**src/rtl/strobe_reg_pkg.sv**
```systemverilog
// Shared constants and FSM state encoding for the strobe register responder.
package strobe_reg_pkg;

    localparam int COEF_NUM = 16;
    localparam int COEF_W   = 16;
    localparam int ADDR_W   = 8;
    localparam int BIN_W    = 16;

    typedef enum logic [2:0] {
        IDLE     = 3'd0,
        WR_DO    = 3'd1,
        RD_REQ   = 3'd2,
        RD_WAIT  = 3'd3,
        ACK_HOLD = 3'd4
    } state_e;

endpackage

```
**src/rtl/strobe_reg_responder_if.sv**
```systemverilog
// Four-phase strobe/ack register bus: the initiator holds a strobe and its
// address/data stable until the matching ack rises, then drops the strobe;
// the responder drops ack in the cycle after it samples the strobe low.
interface strobe_reg_responder_if #(
    parameter int ADDR_W = strobe_reg_pkg::ADDR_W,
    parameter int COEF_W = strobe_reg_pkg::COEF_W,
    parameter int BIN_W  = strobe_reg_pkg::BIN_W
) ();

    logic              wr_strobe_i;
    logic [ADDR_W-1:0] wr_addr_i;
    logic [COEF_W-1:0] wr_data_i;
    logic              wr_ack_o;
    logic              rd_strobe_i;
    logic [ADDR_W-1:0] rd_addr_i;
    logic [BIN_W-1:0]  rd_data_o;
    logic              rd_ack_o;

    modport master (
        output wr_strobe_i, wr_addr_i, wr_data_i, rd_strobe_i, rd_addr_i,
        input  wr_ack_o, rd_ack_o, rd_data_o
    );

    modport slave (
        input  wr_strobe_i, wr_addr_i, wr_data_i, rd_strobe_i, rd_addr_i,
        output wr_ack_o, rd_ack_o, rd_data_o
    );

endinterface

```
**src/rtl/strobe_reg_responder_coef_bank.sv**
```systemverilog
// Coefficient storage. With SHADOW_COMMIT_EN defined, writes go to a shadow
// bank that is copied to the active bank on each rising edge of vs.
module coef_bank #(
    parameter int COEF_NUM = strobe_reg_pkg::COEF_NUM,
    parameter int COEF_W   = strobe_reg_pkg::COEF_W,
    parameter int ADDR_W   = strobe_reg_pkg::ADDR_W
) (
    input  logic                       clk,
    input  logic                       rst,
    input  logic                       wr_en,
    input  logic [ADDR_W-1:0]          wr_addr,
    input  logic [COEF_W-1:0]          wr_data,
    input  logic                       vs,
    output logic [COEF_NUM*COEF_W-1:0] coef
);
    import strobe_reg_pkg::*;

    logic [COEF_W-1:0] active_q [COEF_NUM];

`ifdef SHADOW_COMMIT_EN
    logic [COEF_W-1:0] shadow_q [COEF_NUM];
    logic              vs_q;
    logic              commit;

    assign commit = vs & ~vs_q;

    always_ff @(posedge clk or negedge rst) begin
        if (!rst) begin
            vs_q <= 1'b0;
        end else begin
            vs_q <= vs;
        end
    end

    // Addresses at or beyond COEF_NUM match no tap and are silently dropped.
    always_ff @(posedge clk or negedge rst) begin
        if (!rst) begin
            for (int i = 0; i < COEF_NUM; i++) begin
                shadow_q[i] <= '0;
            end
        end else begin
            for (int i = 0; i < COEF_NUM; i++) begin
                if (wr_en && wr_addr == ADDR_W'(i)) begin
                    shadow_q[i] <= wr_data;
                end
            end
        end
    end

    // Copy reads the shadow as it stood before any same-cycle write.
    always_ff @(posedge clk or negedge rst) begin
        if (!rst) begin
            for (int i = 0; i < COEF_NUM; i++) begin
                active_q[i] <= '0;
            end
        end else if (commit) begin
            for (int i = 0; i < COEF_NUM; i++) begin
                active_q[i] <= shadow_q[i];
            end
        end
    end
`else
    logic vs_unused;

    assign vs_unused = vs;

    always_ff @(posedge clk or negedge rst) begin
        if (!rst) begin
            for (int i = 0; i < COEF_NUM; i++) begin
                active_q[i] <= '0;
            end
        end else begin
            for (int i = 0; i < COEF_NUM; i++) begin
                if (wr_en && wr_addr == ADDR_W'(i)) begin
                    active_q[i] <= wr_data;
                end
            end
        end
    end
`endif

    for (genvar g = 0; g < COEF_NUM; g++) begin : g_pack
        assign coef[g*COEF_W +: COEF_W] = active_q[g];
    end

endmodule

```
**src/rtl/strobe_reg_responder.sv**
```systemverilog
// Four-phase strobe responder: coefficient writes and histogram bin reads.
// Optional SHADOW_COMMIT_EN makes writes take effect on the vs rising edge.
module strobe_reg_responder #(
    parameter int COEF_NUM = strobe_reg_pkg::COEF_NUM,
    parameter int COEF_W   = strobe_reg_pkg::COEF_W,
    parameter int ADDR_W   = strobe_reg_pkg::ADDR_W,
    parameter int BIN_W    = strobe_reg_pkg::BIN_W
) (
    input  logic                       clk,
    input  logic                       rst,
    strobe_reg_responder_if.slave      bus,
    output logic                       hist_rd_en_o,
    output logic [ADDR_W-1:0]          hist_rd_addr_o,
    input  logic [BIN_W-1:0]           hist_rd_data_i,
    input  logic                       vs_i,
    output logic [COEF_NUM*COEF_W-1:0] coef_o,
    output logic [2:0]                 dbg_state
);
    import strobe_reg_pkg::*;

    localparam logic [2:0] ST_IDLE     = IDLE;
    localparam logic [2:0] ST_WR_DO    = WR_DO;
    localparam logic [2:0] ST_RD_REQ   = RD_REQ;
    localparam logic [2:0] ST_RD_WAIT  = RD_WAIT;
    localparam logic [2:0] ST_ACK_HOLD = ACK_HOLD;

    logic [2:0]       state;
    logic             wr_ack;
    logic             rd_ack;
    logic [BIN_W-1:0] rd_data;
    logic             served_low;
    logic             coef_wr_en;

    // Whichever ack is up identifies the strobe being waited on in ACK_HOLD.
    assign served_low = wr_ack ? ~bus.wr_strobe_i : ~bus.rd_strobe_i;
    assign coef_wr_en = (state == ST_WR_DO);

    always_ff @(posedge clk or negedge rst) begin
        if (!rst) begin
            state          <= ST_IDLE;
            wr_ack         <= 1'b0;
            rd_ack         <= 1'b0;
            rd_data        <= '0;
            hist_rd_en_o   <= 1'b0;
            hist_rd_addr_o <= '0;
        end else begin
            case (state)
                ST_IDLE: begin
                    if (bus.wr_strobe_i) begin
                        state <= ST_WR_DO;
                    end else if (bus.rd_strobe_i) begin
                        state          <= ST_RD_REQ;
                        hist_rd_en_o   <= 1'b1;
                        hist_rd_addr_o <= bus.rd_addr_i;
                    end
                end
                ST_WR_DO: begin
                    wr_ack <= 1'b1;
                    state  <= ST_ACK_HOLD;
                end
                ST_RD_REQ: begin
                    hist_rd_en_o <= 1'b0;
                    state        <= ST_RD_WAIT;
                end
                ST_RD_WAIT: begin
                    rd_data <= hist_rd_data_i;
                    rd_ack  <= 1'b1;
                    state   <= ST_ACK_HOLD;
                end
                ST_ACK_HOLD: begin
                    if (served_low) begin
                        wr_ack <= 1'b0;
                        rd_ack <= 1'b0;
                        state  <= ST_IDLE;
                    end
                end
                default: begin
                    state        <= ST_IDLE;
                    wr_ack       <= 1'b0;
                    rd_ack       <= 1'b0;
                    hist_rd_en_o <= 1'b0;
                end
            endcase
        end
    end

    assign bus.wr_ack_o  = wr_ack;
    assign bus.rd_ack_o  = rd_ack;
    assign bus.rd_data_o = rd_data;
    assign dbg_state     = state;

    coef_bank #(
        .COEF_NUM (COEF_NUM),
        .COEF_W   (COEF_W),
        .ADDR_W   (ADDR_W)
    ) u_coef_bank (
        .clk     (clk),
        .rst     (rst),
        .wr_en   (coef_wr_en),
        .wr_addr (bus.wr_addr_i),
        .wr_data (bus.wr_data_i),
        .vs      (vs_i),
        .coef    (coef_o)
    );

endmodule

```
**src/flat_wrapper.sv**
```systemverilog
// flat-port wrapper written by rule: the top's interface ports become plain ports
module strobe_reg_responder_flat import strobe_reg_pkg::*;
#(
    parameter int COEF_NUM = strobe_reg_pkg::COEF_NUM,
    parameter int COEF_W   = strobe_reg_pkg::COEF_W,
    parameter int ADDR_W   = strobe_reg_pkg::ADDR_W,
    parameter int BIN_W    = strobe_reg_pkg::BIN_W
)
  (clk, rst, hist_rd_en_o, hist_rd_addr_o, hist_rd_data_i, vs_i, coef_o, dbg_state, bus_wr_strobe_i, bus_wr_addr_i, bus_wr_data_i, bus_rd_strobe_i, bus_rd_addr_i, bus_wr_ack_o, bus_rd_ack_o, bus_rd_data_o);
  strobe_reg_responder_if #(.ADDR_W(ADDR_W), .COEF_W(COEF_W), .BIN_W(BIN_W)) bus_i ();
  input  logic clk;
  input  logic rst;
  output logic hist_rd_en_o;
  output logic [ADDR_W-1:0] hist_rd_addr_o;
  input  logic [BIN_W-1:0] hist_rd_data_i;
  input  logic vs_i;
  output logic [COEF_NUM*COEF_W-1:0] coef_o;
  output logic [2:0] dbg_state;
  input wire logic [$bits(bus_i.wr_strobe_i)-1:0] bus_wr_strobe_i;
  input wire logic [$bits(bus_i.wr_addr_i)-1:0] bus_wr_addr_i;
  input wire logic [$bits(bus_i.wr_data_i)-1:0] bus_wr_data_i;
  input wire logic [$bits(bus_i.rd_strobe_i)-1:0] bus_rd_strobe_i;
  input wire logic [$bits(bus_i.rd_addr_i)-1:0] bus_rd_addr_i;
  output wire logic [$bits(bus_i.wr_ack_o)-1:0] bus_wr_ack_o;
  output wire logic [$bits(bus_i.rd_ack_o)-1:0] bus_rd_ack_o;
  output wire logic [$bits(bus_i.rd_data_o)-1:0] bus_rd_data_o;
  assign bus_i.wr_strobe_i = bus_wr_strobe_i;
  assign bus_i.wr_addr_i = bus_wr_addr_i;
  assign bus_i.wr_data_i = bus_wr_data_i;
  assign bus_i.rd_strobe_i = bus_rd_strobe_i;
  assign bus_i.rd_addr_i = bus_rd_addr_i;
  assign bus_wr_ack_o = bus_i.wr_ack_o;
  assign bus_rd_ack_o = bus_i.rd_ack_o;
  assign bus_rd_data_o = bus_i.rd_data_o;
  strobe_reg_responder #(.COEF_NUM(COEF_NUM), .COEF_W(COEF_W), .ADDR_W(ADDR_W), .BIN_W(BIN_W)) u_core (.clk(clk), .rst(rst), .bus(bus_i), .hist_rd_en_o(hist_rd_en_o), .hist_rd_addr_o(hist_rd_addr_o), .hist_rd_data_i(hist_rd_data_i), .vs_i(vs_i), .coef_o(coef_o), .dbg_state(dbg_state));
endmodule
```
**config.mk**
```make
export PLATFORM = asap7
export DESIGN_NAME = strobe_reg_responder_flat
export DESIGN_NICKNAME = d
export VERILOG_FILES = /design/src/rtl/strobe_reg_pkg.sv /design/src/rtl/strobe_reg_responder_if.sv /design/src/rtl/strobe_reg_responder_coef_bank.sv /design/src/rtl/strobe_reg_responder.sv /design/src/flat_wrapper.sv
export SDC_FILE = /design/constraint.sdc
export NUM_CORES = 1
export LEC_CHECK = 0
export BUFFER_PORTS_ARGS = -buffer_cell BUFx3_ASAP7_75t_R
export CAP_MARGIN = 25
export CORE_ASPECT_RATIO = 1.25
export CORE_MARGIN = 0.75
export CORE_UTILIZATION = 55
export CORNER = BC
export DETAILED_ROUTE_END_ITERATION = 16
export MAX_ROUTING_LAYER = M5
export PLACE_DENSITY = 0.8
export SLEW_MARGIN = 20
export SYNTH_ARGS = -nofsm -noshare
export SYNTH_HDL_FRONTEND = slang
export SYNTH_SLANG_ARGS = --single-unit
```
**constraint.sdc**
```tcl
# times in ps, capacitances in fF
create_clock -name clk -period 260 [get_ports clk]
set_input_delay 52 -clock clk [delete_from_list [all_inputs] [get_ports clk]]
set_output_delay 52 -clock clk [all_outputs]
set_load 0.5 [all_outputs]
```
==> parameters.txt, run 1 <==
Parameter                              Value

Run status
  Outcome ... completed

Detailed routing
  Number of DRC markers after the initial detailed-route iteration ... approximately 270
  Wl on M2 ... between 1000 and 1500 microns
  Post-detailed-route DRC marker count ... 0
  Via count ... 14,400
  Per-cell via count in the routed design ... roughly 6.9
  Final wirelength ... 4760 microns
  Average wire per cell in the routed design ... approximately 2.3 microns
  Detailed-routed wire length on M4 ... about 660 microns
  Number of routed nets with antenna violations ... 0
  DR WL M3 ... 2470 microns
  Drt pass-1 iters ... 4

Die
  Ports ... 339
  Floorplan core area ... around 340 sq um
  FP Rows ... between 70 and 80
  Effective utilization at floorplan ... 56.0%
  Area enclosed by the die boundary ... a little over 400 sq um
  Die Y-Extent ... roughly 22 microns
  Die Width ... between 15 and 20 microns

Synthesis
  Synthesized netlist cell count ... ~1,300
  Share of the yosys chip area belonging to registers ... 56.8%
  Cell area after synthesis ... approximately 190 sq um
  Number of storage elements in the synthesis netlist ... about 290
  Mapped Avg Cell Area ... approximately 0.15 sq um
  Ys Warns ... 1
  Async set-or-reset flop fraction in the synthesized netlist ... 100%
  Dominant register cell in the synthesized netlist ... DFFASRHQNx1
  Number of unique standard cell types used by synthesis ... 32

Clock tree
  Clk slew on worst S/H paths ... around 13 ps
  CTS root buf ... BUFx4
  Clock insertion delay at the later pin of the skew report ... between 70 and 80 ps
  Clock buffer count from CTS ... 30
  Maximum number of buffers from clock root to sink ... 3
  Number of sinks handled by clock tree synthesis ... approximately 290
  CTS tree ... done
  # H-tree levels ... 1

Timing
  Endpoints failing hold ... 0
  Worst rel slew slack ... a little over three fifths
  Worst Hold Slack ... around 7 ps
  Final Worst Setup Slack ... roughly 13 ps
  RSZ-0062 raised after global routing ... false
  Min cycle time layout ... ~250 ps
  Final setup violation count ... 0
  Pins Over Slew Limit ... 0
  Period utilization ... 94.9%
  Actual transition at the worst max-transition pin ... ~120 ps
  Final TNS setup ... 0 ps
  Highest clock rate ... approximately 4000 MHz
  Worst-case clock skew ... 5.14 ps

Power
  Power per cell area ... between 15,000 and 20,000 mW/mm^2
  VDD IR max ... 9.75 mV
  Leakage component of the power ... 146 nW

Place
  Number of buffer cells added on primary ports ... ~340
  Dpl ws ... 24.1 ps
  Placed instance area ... 232 sq um
  Placed insts ... 1,997
  Final RePlAce weighted congestion ... 0.635
  Hpwl dp ... ~3400 microns

Layout
  Number of non-filler instances in the completed layout ... roughly 2,100
  Final standard cell area without fillers ... 244 sq um
  Ratio of cells with drive above 1 in the final layout ... 30.7%
  Area growth from synthesis to layout ... 27.6%
  Layout Nets ... around 2,000
  Count of inserted antenna diode cells ... 0

Global routing
  Global router's overall resource usage ... between 15 and 20%
  Maximum number of pins on one net before global-route repair ... between 40 and 50
  Number of global-route vias before repair ... roughly 13,000
  Global-route wire length before repair ... between 7000 and 8000 microns
  Remaining global-route overflow ... 0

Run
  Max-capacitance violation count ... 0

Worst setup path
  Critical-path maximum fanout ... 16
  Sort of element at the start of the critical path ... flop
  Worst path arrival time ... ~190 ps
  Crit Path Class ... reg2out
  Capturing element type of the critical path ... primary output
  Req. time, crit path ... 208 ps

Worst hold path
  Kind of path behind the tightest hold check ... in2reg
-- flip-flops by register name, indices dropped and copies added, names as in the netlist --
| signal | cells |
|---|---|
| u_core.u_coef_bank.coef | 256 |
| u_core.bus.rd_data_o | 16 |
| u_core.hist_rd_addr_o | 8 |
| u_core.dbg_state | 3 |
| u_core.bus.rd_ack_o | 1 |
| u_core.bus.wr_ack_o | 1 |
| u_core.hist_rd_en_o | 1 |
-- placed cells by master, fill, tap and decap left out, types with 12 or more instances in the layout --
cell | synthesis | final
AND4x1 | 16 | 16
INVx1 | 288 | 288
OR3x1 | 65 | 65
AO21x2 | 20 | 20
DFFASRHQNx1 | 286 | 286
AND3x1 | 50 | 50
TIEHIx1 | 1 | 286
NAND2x1 | 12 | 12
BUFx2 | 45 | 46
AO21x1 | 191 | 191
AOI21x1 | 145 | 145
BUFx8 | 0 | 41
BUFx3 | 30 | 364
OA21x2 | 72 | 72
BUFx6f | 20 | 15
-- stage by stage --
step                power [mW]  util (%)
floorplan                 2.47         -
global placement          2.94      68.0
detailed placement        2.95      68.0
CTS                       4.32      71.3
global route              4.45      71.4
finish                    4.34      71.4
-- critical path, cell delays in order (launching register included) --
cell,delay [ps]
DFFASRHQNx1,56
INVx3,26
BUFx6f,21
BUFx3,13
-- report_power, final --
part	internal (mW)	switching, mW
sequential	1.64	0.140
clock	0.807	0.564
combinational	0.613	0.576
-- layout make-up --
class / count / area (sq um)
repair buffers: 417 / 36.8
well taps: 152 / 4.43
clock buffers: 54 / 8.37
flip-flops and latches: 286 / 108
tie cells: 286 / 12.5
multi-input cells: 606 / 60.3
inverters: 291 / 12.8
fillers: 1763 / 97.6
-- worst paths after layout --
kind | endpoint | from | cells after the start | slack (ps)
setup / recovery | dbg_state[0] | u_core.dbg_state[0] | 3 | 13
hold / removal | u_core.u_coef_bank.coef[251] | bus_wr_data_i[11] | 2 | 7
setup reg to reg | u_core.u_coef_bank.coef[236] | u_core.dbg_state[0] | 4 | 20
hold reg to reg | u_core.hist_rd_en_o | u_core.hist_rd_en_o | 1 | 39
max in group asynchronous | u_core.u_coef_bank.coef[30] | rst | 4 | 169
min in group asynchronous | u_core.u_coef_bank.coef[230] | rst | 3 | 8
-- synthesized netlist by cell type, types with 2 or more instances --
cell type / n / area share, %
AND2x2: 11 / 0.50
AND3x1: 50 / 2.3
AND4x1: 16 / 0.85
AND5x1: 2 / 0.12
AO21x1: 191 / 8.7
AO21x2: 20 / 1.1
AO32x1: 2 / 0.12
AOI21x1: 145 / 8.9
BUFx12f: 4 / 0.55
BUFx2: 45 / 1.7
BUFx3: 30 / 1.4
BUFx6f: 20 / 1.5
DFFASRHQNx1: 286 / 57
INVx1: 288 / 6.6
INVx2: 2 / 0.061
NAND2x1: 12 / 0.55
NOR2x2: 6 / 0.46
OA21x2: 72 / 3.8
OAI21x1: 2 / 0.12
OR2x2: 3 / 0.14
OR3x1: 65 / 3.0
OR5x1: 2 / 0.12
-- kinds of logic after synthesis --
logic type,synth area share (%)
buffers and inverters,11.9
flip-flops,56.8
other,0.0229
AND/OR/NAND/NOR,8.47
AO/OA/AOI/OAI,22.8
-- metal layers --
layer  track usage [%]  part of all wire [%]
M7                   -                     0
M6                   -                     0
M5                3.30                   3.6
M4                4.04                    14
M3                30.2                    52
M2                31.5                    31
-- repair_timing --
action	in CTS	in global routing
hold endpoints to repair	71	0
endpoints found under the setup margin	1	2
setup buffers	0	4
gates resized for setup	1	2
hold buffers	37	0
Note: power is estimated with default switching activity, not from simulation.
==> inputs of run 2 (changes only) <==
Settings changed: CORE_UTILIZATION 55 to 60, PLACE_DENSITY 0.8 to 0.86.
Clock period 260 ps to 290 ps, I/O delays scaled along.
==> parameters.txt, run 2 (synthesized netlist as in run 1, its figures left out) <==
Parameter                              Value

Clock tree
  # H-tree levels ... 1
  CTS root buf ... BUFx4
  Number of sinks handled by clock tree synthesis ... ~290
  Maximum number of buffers from clock root to sink ... 3
  Clk slew on worst S/H paths ... 13 ps
  Clock buffer count from CTS ... 30
  Clock insertion delay at the later pin of the skew report ... approximately 75 ps
  CTS tree ... done
  Count of buffers added by post-CTS timing repair for setup ... 0

Worst hold path
  Number of cells traversed by the worst hold path ... 3
  Endpoint, Worst Hold ... u_core.bus.rd_data_o[15]
  Hold path startpoint ... hist_rd_data_i[15]
  Kind of path behind the tightest hold check ... in2reg

Worst setup path
  CP delay by family, top ... buffers and inverters
  CP bufs+invs ... 3
  Most frequent CP cell ... BUFx3
  Critical-path maximum fanout ... 22
  Slowest cell on the critical path ... DFFASRHQNx1
  Sort of element at the start of the critical path ... flop
  Critical-path cell list ... INVx2 -> BUFx3 -> BUFx3
  Crit path largest cell delay ... ~55 ps
  Startpoint of the lowest-slack register-to-register path ... u_core.dbg_state[2]
  Critical R2R Capture ... u_core.u_coef_bank.coef[72]
  Crit Path Class ... reg2out
  Worst Reg-to-Reg Cells ... 5
  Req. time, crit path ... approximately 230 ps
  Capturing element type of the critical path ... primary output
  Register-to-register setup slack ... ~43 ps
  Worst path arrival time ... slightly below 200 ps

Power
  VDD IR max ... ~7.4 mV
  Sw Ratio ... roughly 29%
  Leakage component of the power ... 144 nW
  Relative contribution of sequential cells to total power ... 40.6%
  Power per cell area ... roughly 16,000 mW/mm^2
  Net switching power ... between 1 and 1.5 mW
  Clock power share ... 32.9%
  Int Power ... between 2 and 3 mW
  Part of the power in combinational logic ... 26.5%

Timing
  Worst rel slew slack ... a little over two fifths
  Final TNS setup ... 0 ps
  Final Worst Setup Slack ... approximately 33 ps
  Endpoints failing hold ... 0
  Pins Over Slew Limit ... 0
  RSZ-0062 raised after global routing ... false
  Final setup violation count ... 0
  Period utilization ... between 80% and 90%
  Min cycle time layout ... 257 ps
  Highest clock rate ... approximately 4000 MHz
  Worst-case clock skew ... between 5 and 6 ps
  Actual transition at the worst max-transition pin ... 184 ps

Layout
  Most frequent standard cell in the layout excluding fill and tap cells ... BUFx3
  Ratio of cells with drive above 1 in the final layout ... between 20% and 30%
  Area growth from synthesis to layout ... 26.2%
  Number of non-filler instances in the completed layout ... between 2,000 and 2,500
  Layout Nets ... slightly below 2,000
  Highest-count cells in the layout ignoring fill and taps ... BUFx3 (357), INVx1 (288), DFFASRHQNx1 (286), TIEHIx1 (286), AO21x1 (191)
  Number of flip-flops in the largest register ... ~260
  Count of inserted antenna diode cells ... 0

Place
  Hpwl dp ... 3340 microns
  Number of buffer cells added on primary ports ... between 300 and 400
  Dpl ws ... about 40 ps
  Final RePlAce weighted congestion ... 0.616
  Placed insts ... between 1,500 and 2,000

Die
  Die Width ... around 17 microns
  Die Y-Extent ... ~21 microns
  Floorplan core area ... approximately 310 sq um
  Effective utilization at floorplan ... around 61%
  Ports ... ~340
  FP Rows ... 73
  Area enclosed by the die boundary ... 374 sq um

Run status
  Outcome ... completed

Detailed routing
  Number of routed nets with antenna violations ... 0
  Number of DRC markers after the initial detailed-route iteration ... 302
  Wl on M2 ... roughly 1300 microns
  Via count ... approximately 14,000
  Drt pass-1 iters ... 4
  DR WL M3 ... 2430 microns
  Per-cell via count in the routed design ... 6.98
  Detailed-routed wire length on M4 ... between 700 and 800 microns
  Final wirelength ... roughly 4700 microns
  Post-detailed-route DRC marker count ... 0
  Average wire per cell in the routed design ... about 2.3 microns

Global routing
  Global router's overall resource usage ... between 10% and 20%
  Number of global-route vias before repair ... 13,300
  Maximum number of pins on one net before global-route repair ... 75
  Global-route wire length before repair ... 7180 microns
  Remaining global-route overflow ... 0

Run
  Max-capacitance violation count ... 0
-- run 2: through the flow --
stage          hold WS (ps)  total power [mW]  cell area [sq um]  utilization [%]
2_1_floorplan          37.1              2.22                203                -
3_3_place_gp           38.4              2.62                231             73.6
3_5_place_dp           38.5              2.64                231             73.6
4_1_cts               0.780              3.90                241             76.6
5_1_grt               0.123              4.01                241             76.7
6_report               3.92              3.91                241             76.7
-- run 2: worst max path at each step --
stage | startpoint | to | slack (ps) | cells past startpoint
2_1_floorplan | bus_wr_addr_i[0] | u_core.u_coef_bank.coef[10] | 88 | 6
3_3_place_gp | bus_wr_addr_i[0] | u_core.u_coef_bank.coef[104] | 41 | 5
3_5_place_dp | bus_wr_addr_i[0] | u_core.u_coef_bank.coef[104] | 40 | 5
4_1_cts | u_core.dbg_state[0] | dbg_state[0] | 32 | 3
5_1_grt | u_core.dbg_state[0] | dbg_state[0] | 24 | 3
6_report | u_core.dbg_state[0] | dbg_state[0] | 33 | 3
-- run 2: per-layer routing --
metal / global-route usage [%] / share of wire (%)
M7: - / 0
M6: - / 0
M5: 3.66 / 4.4
M4: 4.40 / 15
M3: 32.1 / 52
M2: 33.0 / 28
-- run 2: layout make-up --
class / instances / area, sq um
Clock inverter: 2 / 0.146
Tie cell: 286 / 12.5
Clock buffer: 53 / 8.69
Sequential cell: 286 / 108
Fill cell: 1489 / 73.0
Multi-Input combinational cell: 606 / 60.3
Inverter: 291 / 12.8
Tap cell: 146 / 4.26
Timing Repair Buffer: 383 / 33.8
-- run 2: worst min-delay path, cell delays in order --
cell and delay, ps:
BUFx3 10, AND4x1 11, AO21x1 12
-- run 2: power groups by stage --
| stage | Combinational (mW) | Sequential (mW) | Clock, mW |
|---|---|---|---|
| after floorplan | 0.619 | 1.60 | 0 |
| after global placement | 1.01 | 1.61 | 0 |
| after detailed placement | 1.02 | 1.61 | 0 |
| after CTS | 1.03 | 1.59 | 1.28 |
| after global routing | 1.08 | 1.60 | 1.33 |
| final | 1.03 | 1.59 | 1.29 |
-- run 2: repair_timing --
action	CTS	global route
hold buffers	10	6
resized for setup	0	0
hold endpoints to repair	25	8
==> inputs of run 3 (changes only) <==
Settings changed: PLACE_DENSITY 0.86 to 0.88.
==> parameters.txt, run 3 (synthesized netlist as in run 1, its figures left out) <==
Parameter                              Value

Run status
  Outcome ... completed

Detailed routing
  Post-detailed-route DRC marker count ... 0
  Number of routed nets with antenna violations ... 0
  Detailed-routed wire length on M4 ... roughly 700 microns
  Drt pass-1 iters ... 4
  Wl on M2 ... approximately 1300 microns
  Uppermost signal routing layer after detailed routing ... M5
  DR WL M3 ... around 2400 microns
  Per-cell via count in the routed design ... around 7
  Via count ... about 14,000
  Number of DRC markers after the initial detailed-route iteration ... roughly 420
  Final wirelength ... between 4000 and 5000 microns
  Average wire per cell in the routed design ... 2.29 microns

Worst setup path
  Capturing element type of the critical path ... primary output
  Sort of element at the start of the critical path ... flop
  Most frequent CP cell ... BUFx3
  Req. time, crit path ... 232 ps
  Crit path largest cell delay ... roughly 55 ps
  Critical-path cell list ... INVx2 -> BUFx3 -> BUFx3
  Worst path arrival time ... between 200 and 250 ps
  Crit Path Class ... reg2out
  Critical-path maximum fanout ... 22
  Register-to-register setup slack ... between 50 and 60 ps
  Worst Reg-to-Reg Cells ... 3
  Slowest cell on the critical path ... DFFASRHQNx1

Timing
  Worst-case clock skew ... 5.33 ps
  Endpoints failing hold ... 0
  Actual transition at the worst max-transition pin ... between 100 and 150 ps
  RSZ-0062 raised after global routing ... false
  Worst Hold Slack ... between 2 and 2.5 ps
  Pins Over Slew Limit ... 0
  Worst rel slew slack ... roughly 53%
  Period utilization ... between 80% and 90%
  Min cycle time layout ... 260 ps
  Final TNS setup ... 0 ps
  Final setup violation count ... 0
  Highest clock rate ... a little under 4000 MHz

Clock tree
  # H-tree levels ... 1
  Maximum number of buffers from clock root to sink ... 3
  Number of hold buffers added after CTS ... 10
  Clk slew on worst S/H paths ... between 10 and 15 ps
  Clock insertion delay at the later pin of the skew report ... 77 ps
  Post-CTS Resized ... 0
  Clock buffer count from CTS ... 30
  Number of sinks handled by clock tree synthesis ... roughly 290
  Count of buffers added by post-CTS timing repair for setup ... 0
  CTS root buf ... BUFx4
  CTS tree ... done

Layout
  Sequential cell area in the final layout ... between 100 and 150 sq um
  Count of inserted antenna diode cells ... 0
  Number of flip-flops in the largest register ... around 260
  Final standard cell area without fillers ... 240 sq um
  Layout Nets ... 1,941
  Filler cell count ... ~1,400
  Most frequent standard cell in the layout excluding fill and tap cells ... BUFx3
  Area occupied by multi-input gates ... between 60 and 70 sq um
  Highest-count cells in the layout ignoring fill and taps ... BUFx3 (360), INVx1 (288), DFFASRHQNx1 (286), TIEHIx1 (286), AO21x1 (191)
  Area growth from synthesis to layout ... 25.9%
  Ratio of cells with drive above 1 in the final layout ... between 20% and 30%

Global routing
  Global-route wire length before repair ... 7170 microns
  Global router's overall resource usage ... 19.5%
  Maximum number of pins on one net before global-route repair ... 78
  Number of global-route vias before repair ... ~13,000
  Remaining global-route overflow ... 0

Power
  Net switching power ... around 1.1 mW
  VDD IR max ... between 8 and 9 mV
  Power per cell area ... 15,900 mW/mm^2
  Int Power ... around 2.7 mW
  Total power of the final layout ... about 3.8 mW
  Sw Ratio ... 30.0%
  Relative contribution of sequential cells to total power ... roughly two fifths
  Part of the power in combinational logic ... a little over a quarter
  Leakage component of the power ... about 140 nW
  Clock power share ... a little under a third

Die
  Area enclosed by the die boundary ... between 300 and 400 sq um
  Die Width ... approximately 17 microns
  Effective utilization at floorplan ... approximately three fifths
  Die Y-Extent ... approximately 21 microns
  FP Rows ... 73
  Ports ... 339
  Floorplan core area ... approximately 310 sq um

Place
  Hpwl dp ... between 3000 and 4000 microns
  Final RePlAce weighted congestion ... roughly 0.62
  Number of buffer cells added on primary ports ... 337
  Placed instance area ... between 200 and 250 sq um

Worst hold path
  Kind of path behind the tightest hold check ... in2async

Run
  Max-capacitance violation count ... 0
-- run 3: cell count changes in the layout (fill, tap and decap cells not counted), sizes merged --
cell,change
BUF,+3
INV,-1
-- run 3: power groups by stage --
stage / combinational (mW) / clock (mW) / sequential, mW
detailed placement: 1.01 / 0 / 1.62
finish: 1.03 / 1.19 / 1.60
CTS: 1.02 / 1.19 / 1.60
global placement: 1.00 / 0 / 1.62
global route: 1.07 / 1.23 / 1.61
floorplan: 0.619 / 0 / 1.60
-- run 3: worst paths after layout --
check                                     from                            to
setup / recovery           u_core.dbg_state[0]                  dbg_state[0]
setup reg to reg           u_core.dbg_state[1]  u_core.u_coef_bank.coef[173]
hold / removal                             rst   u_core.u_coef_bank.coef[56]
hold reg to reg            u_core.hist_rd_en_o           u_core.hist_rd_en_o
min in group clk             hist_rd_data_i[6]       u_core.bus.rd_data_o[6]
max in group asynchronous                  rst       u_core.bus.rd_data_o[2]
-- run 3: final cells by class --
cell class	count	share of cell area, %
flip-flops and latches	286	45.1
multi-input cells	606	25.1
repair buffers	387	14.2
inverters	291	5.32
tie cells	286	5.20
clock buffers	52	3.27
well taps	146	1.77
clock inverters	1	0.0364
-- run 3: stage by stage --
stage          cells  util (%)  worst slack (ps)
2_1_floorplan   1569         -              88.4
3_3_place_gp    1985      73.6              50.6
3_5_place_dp    1985      73.6              48.8
4_1_cts         2048      76.4              29.6
5_1_grt         2055      76.6              22.4
6_report        2055      76.6              29.9
-- run 3: worst max-delay path, delay by kind of cell (launching register included) --
kind                   cells  cell delay, ps
buffers and inverters      3              66
flip-flops                 1              55
-- run 3: metal layers --
metal,global-route usage [%],vias up
M1,-,5007
M3,32.2,1457
M5,4.17,0
M7,-,-
M4,4.58,266
M2,32.6,7689
M6,-,0
